**config.mk**
```make
export PLATFORM = ihp-sg13g2
export DESIGN_NAME = non_restore_divider_param
export DESIGN_NICKNAME = d
export VERILOG_FILES = /design/src/rtl/non_restore_divider_param.sv
export SDC_FILE = /design/constraint.sdc
export NUM_CORES = 1
export LEC_CHECK = 0
export ABC_AREA = 1
export BUFFER_PORTS_ARGS = -buffer_cell sg13g2_buf_2
export CAP_MARGIN = 25
export CORE_ASPECT_RATIO = 0.6
export CORE_MARGIN = 20
export CORE_UTILIZATION = 40
export CTS_BUF_LIST = sg13g2_buf_4
export CTS_CLUSTER_SIZE = 5
export DETAILED_ROUTE_END_ITERATION = 6
export REMOVE_ABC_BUFFERS = 1
export SLEW_MARGIN = 20
export SYNTH_ARGS = -nofsm -noshare
export SYNTH_HDL_FRONTEND = slang
export SYNTH_SLANG_ARGS = --single-unit
```
**constraint.sdc**
```tcl
create_clock -name clk -period 1.5 [get_ports clk]
set_input_delay 0.3 -clock clk [delete_from_list [all_inputs] [get_ports clk]]
set_output_delay 0.3 -clock clk [all_outputs]
set_load 0.02 [all_outputs]
```
**src/rtl/non_restore_divider_param.sv**
```systemverilog
// non_restore_divider_param: sequential non-restoring divider, one quotient bit per clock
//   DW           operand / result width (DW >= 2)
//   clk, n_rst   rising-edge clock, asynchronous active-low reset
//   start        request, sampled only while idle
//   dividend     dividend operand, latched on accept
//   divisor      divisor operand, latched on accept
//   signed_mode  two's-complement operands (honoured only when DIV_SIGNED_EN is defined)
//   busy         high from the cycle after accept until done rises
//   done         one-cycle result-valid strobe
//   quotient     result quotient, held until the next done
//   remainder    result remainder, held until the next done
//   div_by_zero  latched divisor was zero; cleared on the next accept
// Defining DIV_SIGNED_EN adds magnitude conversion on accept and sign fix-up in FIX.
module non_restore_divider_param #(
    parameter int DW = 8
) (
    input  logic          clk,
    input  logic          n_rst,
    input  logic          start,
    input  logic [DW-1:0] dividend,
    input  logic [DW-1:0] divisor,
    input  logic          signed_mode,
    output logic          busy,
    output logic          done,
    output logic [DW-1:0] quotient,
    output logic [DW-1:0] remainder,
    output logic          div_by_zero
);
    localparam int CW = $clog2(DW);
    typedef enum logic [1:0] {S_IDLE, S_CALC, S_FIX, S_DONE} state_t;
    state_t        state, state_nx;
    logic [DW:0]   acc, acc_sh, acc_step;
    logic [DW-1:0] q, m, acc_fix, dvd_mag, dsr_mag, rem_mag, quo_res, rem_res;
    logic [CW-1:0] cnt;
    logic          dz, accept;
    assign accept = state == S_IDLE && start;
    always_ff @(posedge clk or negedge n_rst)
        if (!n_rst) state <= S_IDLE;
        else state <= state_nx;
    always_comb begin
        state_nx = state;
        case (state)
            S_IDLE:  state_nx = start ? ((divisor == '0) ? S_FIX : S_CALC) : S_IDLE;
            S_CALC:  state_nx = (cnt == CW'(DW - 1)) ? S_FIX : S_CALC;
            S_FIX:   state_nx = S_DONE;
            default: state_nx = S_IDLE;
        endcase
    end
    // {A,Q} shifts left; the sign of A before the shift picks subtract or add
    assign acc_sh   = {acc[DW-1:0], q[DW-1]};
    assign acc_step = acc[DW] ? acc_sh + {1'b0, m} : acc_sh - {1'b0, m};
    assign acc_fix  = acc[DW] ? acc[DW-1:0] + m : acc[DW-1:0];
    // on divide-by-zero Q still holds the dividend magnitude, which becomes the remainder
    assign rem_mag  = dz ? q : acc_fix;
`ifdef DIV_SIGNED_EN
    logic neg_n, neg_d;
    assign dvd_mag = (signed_mode && dividend[DW-1]) ? -dividend : dividend;
    assign dsr_mag = (signed_mode && divisor[DW-1]) ? -divisor : divisor;
    // quotient truncates toward zero; remainder follows the dividend's sign
    assign quo_res = dz ? '1 : ((neg_n ^ neg_d) ? -q : q);
    assign rem_res = neg_n ? -rem_mag : rem_mag;
    always_ff @(posedge clk or negedge n_rst)
        if (!n_rst) begin
            neg_n <= 1'b0;
            neg_d <= 1'b0;
        end else if (accept) begin
            neg_n <= signed_mode && dividend[DW-1];
            neg_d <= signed_mode && divisor[DW-1];
        end
`else
    logic unused_signed_mode;
    assign unused_signed_mode = signed_mode;
    assign dvd_mag = dividend;
    assign dsr_mag = divisor;
    assign quo_res = dz ? '1 : q;
    assign rem_res = rem_mag;
`endif
    always_ff @(posedge clk or negedge n_rst)
        if (!n_rst) begin
            acc         <= '0;
            q           <= '0;
            m           <= '0;
            cnt         <= '0;
            dz          <= 1'b0;
            busy        <= 1'b0;
            done        <= 1'b0;
            quotient    <= '0;
            remainder   <= '0;
            div_by_zero <= 1'b0;
        end else begin
            done <= state == S_DONE;
            if (accept) begin
                acc         <= '0;
                q           <= dvd_mag;
                m           <= dsr_mag;
                cnt         <= '0;
                dz          <= divisor == '0;
                busy        <= 1'b1;
                div_by_zero <= 1'b0;
            end
            if (state == S_CALC) begin
                acc <= acc_step;
                q   <= {q[DW-2:0], ~acc_step[DW]};
                cnt <= cnt + 1'b1;
            end
            if (state == S_FIX) begin
                acc <= {1'b0, rem_res};
                q   <= quo_res;
            end
            if (state == S_DONE) begin
                busy        <= 1'b0;
                quotient    <= q;
                remainder   <= acc[DW-1:0];
                div_by_zero <= dz;
            end
        end
endmodule
```
==> out/metrics.csv, run 1 <==
metric,value,unit
outcome,"complete, but fails checks",
failing checks,setup timing,
largest net degree at the start of global routing,9,
"commonest cells after routing, fill and taps aside","buf_1 (66), nand2_1 (60), inv_1 (50)",
slowest CP cell,dfrbpq_2,
# port buffers,37,
YS warnings,1,
CTS tree,done,
fin util,50.5,%
Post-DRT Antenna Nets,0,
Antenna Cells,0,
xor/xnor share of the synthesized area,7.50,%
post-synth cell types,27,
Initial Utilization,41.9,%
crit start category,flop,
period utilization,105,%
io pins,39,
largest family of logic cells by synthesized area,compound AO/OA/AOI/OAI gates,
final WL,10.3,mm
ys flop type,dfrbpq_1,
HPWL after DPL,8.07,mm
CTS buffer count,9,
part of the Yosys area used for sequential elements,48.7,%
average wire per standard cell,22.4,um
max cap viols,0,
max-fanout violation count,0,
final setup violation count,5,
Most common cell on crit path,nand2_1,
core footprint,12000,um^2
Crit Path Category,reg -> reg,
Worst Skew,0.00705,ns
Critical Path End Type,flop,
crit-path cells,xor2_1 -> nand2_1 -> o21ai_1 -> nand2_1 -> o21ai_1 -> nand2_1 -> o21ai_1 -> nand2_1 -> o21ai_1 -> nand2_1 -> nand2_2 -> nand2_2 -> nand2_1 -> nand2_1 -> nand3_1 -> a21oi_1 -> a21oi_1,
Yosys reg bits,50,
placed insts,434,
Die Width,185,um
Rel. slew slack,86.1,%
clk buf depth,2,
Starting DRT DRC Count,116,
first-pass GRT wire length,16.8,mm
Non-Filler Instances,460,
initial antenna violation count,0,
Worst Tran Pin Value,0.349,ns
Pins Over Slew Limit,0,
"Req. time, crit path",1.62,ns
DRT Pass-1 Iters,4,
# rows,22,
worst skew pair latency,0.24,ns
vias in the first global route,2760,
Final Hold Fails,0,
crit path max fanout,5,
hold slack,0.239,ns
syn avg cell area,14.7,um^2
Hold Path Class,in -> reg,
simple-gate share of the synthesized area,17.8,%
n_taps,0,
Clock Sinks,50,
Gate Count Post-Synth,342,
"most common cell after layout, fill and taps aside",buf_1,
slowest cell delay on critical path,0.22,ns
routability cong.,0.482,
Root Driver,buf_4,
post-synthesis compound-gate area fraction,18.1,%
CTS Hold Buffers Added,0,
Fmax,632,MHz
All-Layer GR Usage,6.24,%
final net count,476,
Tmin final,1.58,ns
post-synthesis mux area share,1.08,%
worst path arrival time,1.70,ns
worst setup margin,-0.0813,ns
fraction of layout cells with a size suffix above 1,17.4,%
die area,23500,um^2
RSZ-0062 raised after global routing,yes,
vias per cell,5.62,
Worst-path clk slew,0.05,ns
routed vias,2583,
Die Span Y,127,um
P&R area growth vs syn,20.7,%
htree depth,3,
Residual DRC,0,
Post-Synthesis Cell Area,5030,um^2
total congestion overflow,0,
flip-flops by register name, indices dropped and copies added, names as in the netlist:
name / flops
acc: 9
busy: 1
cnt: 3
div_by_zero: 1
done: 1
dz: 1
m: 8
q: 8
quotient: 8
remainder: 8
state: 2
cells by family (layout without fill, tap and decap cells):
| kind of cell | count (synthesis) | count (layout) |
|---|---|---|
| compound gates | 96 | 96 |
| xor+xnor | 26 | 26 |
| buf+inv | 56 | 174 |
| flops | 50 | 50 |
| mux | 3 | 3 |
| simple gates | 111 | 111 |
worst max-delay path, delay by kind of cell (launching register included):
family | cells | cell delay [ns]
AOI/OAI and AO/OA | 6 | 0.43
DFF | 1 | 0.22
and+or+nand+nor | 10 | 0.67
xor gates and xnor gates | 1 | 0.13
cells in the mapped netlist, types with 6 or more instances:
cell type	count	share of area, %
nand2_1	62	8.9
dfrbpq_1	50	49
o21ai_1	46	8.3
inv_1	45	4.9
a21oi_1	32	5.8
nor2_1	19	2.7
xnor2_1	19	5.5
a22oi_1	15	3.2
nand2_2	11	2.4
buf_1	8	1.2
xor2_1	7	2.0
nand3_1	6	1.1
per-layer routing:
layer   global-route usage [%]  up-vias  routed length, um
Metal2                    13.7     1163               4970
Metal5                       0        -                  0
Metal1                       -     1388                  -
Metal4                  0.0787        0                129
Metal3                    11.4       32               5190
layout make-up:
cell class / count / area [um^2]
fillers: 734 / 5940
repair buffers: 113 / 925
clock inverters: 6 / 32.7
flip-flops and latches: 50 / 2450
inverters: 46 / 265
clock buffers: 9 / 131
multi-input cells: 236 / 2260
metrics by stage:
step           cell area, um^2  setup slack (ns)  setup TNS [ns]
4_1_cts                   6100           -0.0322         -0.0919
3_3_place_gp              5780           -0.0370         -0.0705
5_1_grt                   6070            -0.267           -1.17
2_1_floorplan             4950            -0.220           -1.79
3_5_place_dp              5780           -0.0945          -0.301
6_report                  6070           -0.0813          -0.298
repair_timing:
| action | 4_1_cts | 5_1_grt |
|---|---|---|
| endpoints found under the hold margin | 0 | 0 |
| pin swaps | 9 | 11 |
| endpoints found under the setup margin | 5 | 7 |
| setup buffers | 16 | 2 |
| resized for setup | 10 | 2 |
final timing paths:
path | from | end | slack, ns | cells after the start
max | m[1] | acc[7] | -0.08 | 17
min | divisor[7] | m[7] | 0.24 | 3
min reg2reg | remainder[2] | remainder[2] | 0.29 | 2
max reg2reg | m[1] | acc[7] | -0.08 | 17
min in group asynchronous | n_rst | cnt[0] | 0.40 | 2
max in group asynchronous | n_rst | remainder[3] | 0.79 | 3
Power of run 1 is not shown: default switching activity piles up to over one toggle a cycle in this logic, so the estimate is an artifact.
==> run 2: changes to the inputs <==
--- a/config.mk
+++ b/config.mk
@@ -11,9 +11,9 @@
 export CORE_ASPECT_RATIO = 0.6
 export CORE_MARGIN = 20
 export CORE_UTILIZATION = 40
-export CTS_BUF_LIST = sg13g2_buf_4
 export CTS_CLUSTER_SIZE = 5
 export DETAILED_ROUTE_END_ITERATION = 6
+export PLACE_DENSITY = 0.59
 export REMOVE_ABC_BUFFERS = 1
 export SLEW_MARGIN = 20
 export SYNTH_ARGS = -nofsm -noshare
==> run 2 against run 1 <==
The flow still finishes with violations (setup timing). Maximum frequency increased by 0.15%. Global-route usage increased by 0.064 points. Flip-flop and latch count unchanged. Die area unchanged. Worst setup slack improved by 0.0024 ns. Routed wire length decreased by 0.48%. Critical endpoint is now q[0]. Critical path type unchanged. Via count about the same. Core utilization increased by 1.7 points.
==> out/metrics.csv, run 2 (synthesis results as in run 1) <==
metric,value,unit
Clock Sinks,50,
first-pass GRT wire length,16.7,mm
DRT Pass-1 Iters,4,
Post-DRT Antenna Nets,0,
outcome,"complete, but fails checks",
Non-Filler Instances,475,
Starting DRT DRC Count,74,
final WL,10.2,mm
setup tns final,-0.270,ns
core footprint,12000,um^2
Hold Path Class,reg -> reg,
max cap viols,0,
reg2reg end,q[0],
worst skew pair latency,0.18,ns
Pins Over Slew Limit,0,
All-Layer GR Usage,6.30,%
# port buffers,37,
routed vias,2585,
P&R area growth vs syn,24.6,%
placed insts,440,
vias per cell,5.44,
total congestion overflow,0,
Worst-path clk slew,0.03,ns
fin util,52.2,%
htree depth,3,
worst path arrival time,1.64,ns
HPWL after DPL,8.02,mm
crit path max fanout,4,
crit start category,flop,
"Req. time, crit path",1.57,ns
max-fanout violation count,0,
Top reg by flops,acc,
CTS buffer count,9,
fraction of layout cells with a size suffix above 1,16.8,%
Tmin final,1.58,ns
fillcell total,712,
routability cong.,0.480,
vias in the first global route,2769,
die area,23500,um^2
RSZ-0062 raised after global routing,yes,
period utilization,105,%
Fmax,633,MHz
R2R Path Start,m[0],
Worst Tran Pin Value,0.358,ns
hold path endpoint,remainder[1],
max reg flops,9,
final setup violation count,5,
hold slack,0.288,ns
Initial Utilization,41.9,%
r2r worst-path depth,18,
reg2reg setup slack,-0.08,ns
"most common cell after layout, fill and taps aside",buf_1,
largest net degree at the start of global routing,9,
failing checks,setup timing,
average wire per standard cell,21.6,um
CTS Hold Buffers Added,0,
initial antenna violation count,0,
Root Driver,buf_8,
Crit Path Category,reg -> reg,
# rows,22,
HP Start,remainder[1],
n_taps,0,
Residual DRC,0,
Die Width,185,um
"commonest cells after routing, fill and taps aside","buf_1 (85), nand2_1 (58), inv_1 (51)",
clk buf depth,2,
Die Span Y,127,um
Critical Path End Type,flop,
final net count,491,
Worst Hold Depth,2,
CTS tree,done,
Antenna Cells,0,
Final Hold Fails,0,
Worst Skew,0.00342,ns
io pins,39,
Rel. slew slack,85.7,%
worst setup margin,-0.0789,ns
[run 2: metrics by stage]
stage / worst slack (ns) / instance area [um^2]
after floorplan: -0.220 / 4950
after global placement: -0.0654 / 5800
after detailed placement: -0.0834 / 5810
after CTS: -0.0423 / 6230
after global routing: -0.241 / 6270
final: -0.0789 / 6270
[run 2: repair_timing]
item	4_1_cts	5_1_grt
setup buffers	15	5
resized for setup	12	2
endpoints found under the setup margin	5	8
endpoints found under the hold margin	0	0
pin swaps	3	7
[run 2: layer usage]
metal / GRT usage (%) / wire length (um)
Metal5: 0 / 0
Metal4: 0 / 142
Metal3: 11.8 / 5320
Metal2: 13.6 / 4770
[run 2: area by class of cell]
| cell class | count | area [um^2] | area share (%) |
|---|---|---|---|
| Clock buffer | 9 | 212 | 3.38 |
| Sequential cell | 50 | 2460 | 39.2 |
| Inverter | 46 | 263 | 4.19 |
| Timing Repair Buffer | 128 | 1030 | 16.4 |
| Multi-Input combinational cell | 236 | 2280 | 36.4 |
| Clock inverter | 6 | 32.7 | 0.521 |
[run 2: how the worst max path moves through the flow]
stage                      from      to  slack (ns)  cells past startpoint
final                      m[0]    q[0]       -0.08                     18
after global routing       m[0]    q[0]       -0.24                     18
after CTS                  m[0]    q[0]       -0.04                     18
after detailed placement   m[1]    q[0]       -0.08                     19
after global placement     m[1]    q[0]       -0.07                     14
after floorplan           start  acc[2]       -0.22                      9
[run 2: critical path, cell delays in order, from the launching register on]
cell,delay [ns]
dfrbpq_2,0.21
nor2_2,0.10
nor2b_2,0.06
xnor2_1,0.12
xnor2_1,0.13
o21ai_1,0.15
nand2_2,0.07
nand2_2,0.04
nand2_2,0.05
nand2_2,0.05
nand2_2,0.05
nand2_2,0.04
nand2_2,0.05
nand2_2,0.04
nand2_2,0.06
nand3_1,0.04
nand3_1,0.10
nand2_1,0.05
nand2_1,0.04
Power of run 2 is left out for the same reason.
==> run 3: changes to the inputs <==
--- a/config.mk
+++ b/config.mk
@@ -15,6 +15,7 @@
 export DETAILED_ROUTE_END_ITERATION = 6
 export PLACE_DENSITY = 0.59
 export REMOVE_ABC_BUFFERS = 1
+export SKIP_CTS_REPAIR_TIMING = 1
 export SLEW_MARGIN = 20
 export SYNTH_ARGS = -nofsm -noshare
 export SYNTH_HDL_FRONTEND = slang
==> run 3 against run 2 <==
Hold slack is essentially flat. Flip-flop and latch count is the same. Die area is the same. The flow still finishes with violations (setup timing). Worst setup slack gained 0.014 ns. Maximum frequency grew 0.87%. Register-to-register slack is essentially flat. Routed wire length shrank 1.8%. Highest routed layer unchanged. Critical path type unchanged. Critical path depth grew 2.
==> out/metrics.csv, run 3 (synthesis results as in run 1) <==
metric,value,unit
outcome,"complete, but fails checks",
failing checks,setup timing,
crit start category,flop,
"most common cell after layout, fill and taps aside",buf_1,
hold slack,0.288,ns
fillcell total,718,
"Req. time, crit path",1.56,ns
worst setup margin,-0.0652,ns
Worst Tran Pin Value,0.366,ns
worst skew pair latency,0.18,ns
CTS tree,done,
routability cong.,0.480,
reg2reg setup slack,-0.07,ns
Crit Path Category,reg -> reg,
vias in the first global route,2719,
final net count,477,
P&R area growth vs syn,22.3,%
Residual DRC,0,
Starting DRT DRC Count,101,
WL Metal2,4.69,mm
worst path arrival time,1.63,ns
All-Layer GR Usage,6.14,%
crit path max fanout,4,
htree depth,3,
Worst Hold Depth,2,
Initial Utilization,41.9,%
Critical Path End Type,flop,
R2R Path Start,m[0],
Fmax,639,MHz
HP Start,remainder[0],
slowest CP cell,dfrbpq_2,
Clock Sinks,50,
DR WL Metal4,126,um
n_taps,0,
Root Driver,buf_8,
multi-input logic area,2280,um^2
crit-path cells,buf_2 -> nand2_1 -> nand2_2 -> nand3_1 -> a21oi_2 -> o21ai_1 -> nand2_2 -> nand2_2 -> nand2_2 -> nand2_2 -> nand2_2 -> nand2_2 -> nand2_2 -> nand2_2 -> nand2_2 -> nand2_2 -> nand2_2 -> nand3_1 -> nand2_1 -> nand2_1,
Worst-path clk slew,0.03,ns
Most common cell on crit path,nand2_2,
reg2reg end,q[0],
# port buffers,37,
core footprint,12000,um^2
io pins,39,
first-pass GRT wire length,16.3,mm
fin util,51.2,%
clk buf depth,2,
CTS buffer count,9,
slowest cell delay on critical path,0.21,ns
Post-DRT Antenna Nets,0,
Tmin final,1.57,ns
vias per cell,5.45,
largest net degree at the start of global routing,9,
CP top delay family,simple AND/OR/NAND/NOR gates,
DP Area,5810,um^2
max reg flops,9,
HPWL after DPL,8.02,mm
Non-Filler Instances,461,
r2r worst-path depth,20,
period utilization,104,%
die area,23500,um^2
# rows,22,
placed insts,440,
initial antenna violation count,0,
Metal3 wire len,5.24,mm
"commonest cells after routing, fill and taps aside","buf_1 (70), nand2_1 (59), inv_1 (51)",
max-fanout violation count,0,
Hold Path Class,reg -> reg,
Worst Skew,0.00433,ns
max cap viols,0,
final WL,10.1,mm
RSZ-0062 raised after global routing,yes,
Final Hold Fails,0,
Die Span Y,127,um
average wire per standard cell,21.8,um
Buffers & Inverters on Critical Path,1,
Top reg by flops,acc,
total congestion overflow,0,
hold path endpoint,remainder[0],
post-route cell area,6150,um^2
routed vias,2513,
final setup violation count,4,
DRT Pass-1 Iters,4,
Rel. slew slack,85.4,%
Die Width,185,um
fraction of layout cells with a size suffix above 1,17.4,%
Storage cell area,2460,um^2
Antenna Cells,0,
Pins Over Slew Limit,0,
-- run 3: cell types whose count changed in the layout (fill, tap and decap cells not counted), sizes merged --
cell | previous run | this run
buf | 137 | 123
-- run 3: through the flow --
step	setup slack, ns	TNS [ns]
after detailed placement	-0.0834	-0.222
after global placement	-0.0654	-0.162
final	-0.0652	-0.196
after global routing	-0.208	-0.856
after CTS	-0.0928	-0.303
after floorplan	-0.220	-1.79
-- run 3: worst max path at each step --
stage	to	depth (start not counted)	slack, ns	start
2_1_floorplan	acc[2]	9	-0.22	start
3_3_place_gp	q[0]	14	-0.07	m[1]
3_5_place_dp	q[0]	19	-0.08	m[1]
4_1_cts	q[0]	19	-0.09	m[1]
5_1_grt	q[0]	20	-0.21	m[0]
6_report	q[0]	20	-0.07	m[0]
-- run 3: routing by layer --
layer,GRT usage (%),share of wire [%]
Metal5,0,0
Metal4,0,1.3
Metal3,11.7,52
Metal2,13.0,47
-- run 3: worst register-to-register path, delay by kind of cell (launching register included) --
| family | cells | stage delay [ns] |
|---|---|---|
| AND/OR/NAND/NOR | 17 | 0.92 |
| AO/OA/AOI/OAI | 2 | 0.22 |
| flip-flops | 1 | 0.21 |
| buffers and inverters | 1 | 0.10 |
-- run 3: final cells by class --
cell class	instances	area share [%]
sequential	50	39.9
multi-input combinational	236	37.0
timing repair buffer	114	14.8
inverter	46	4.27
clock buffer	9	3.45
clock inverter	6	0.531
Power of run 3 is left out for the same reason.
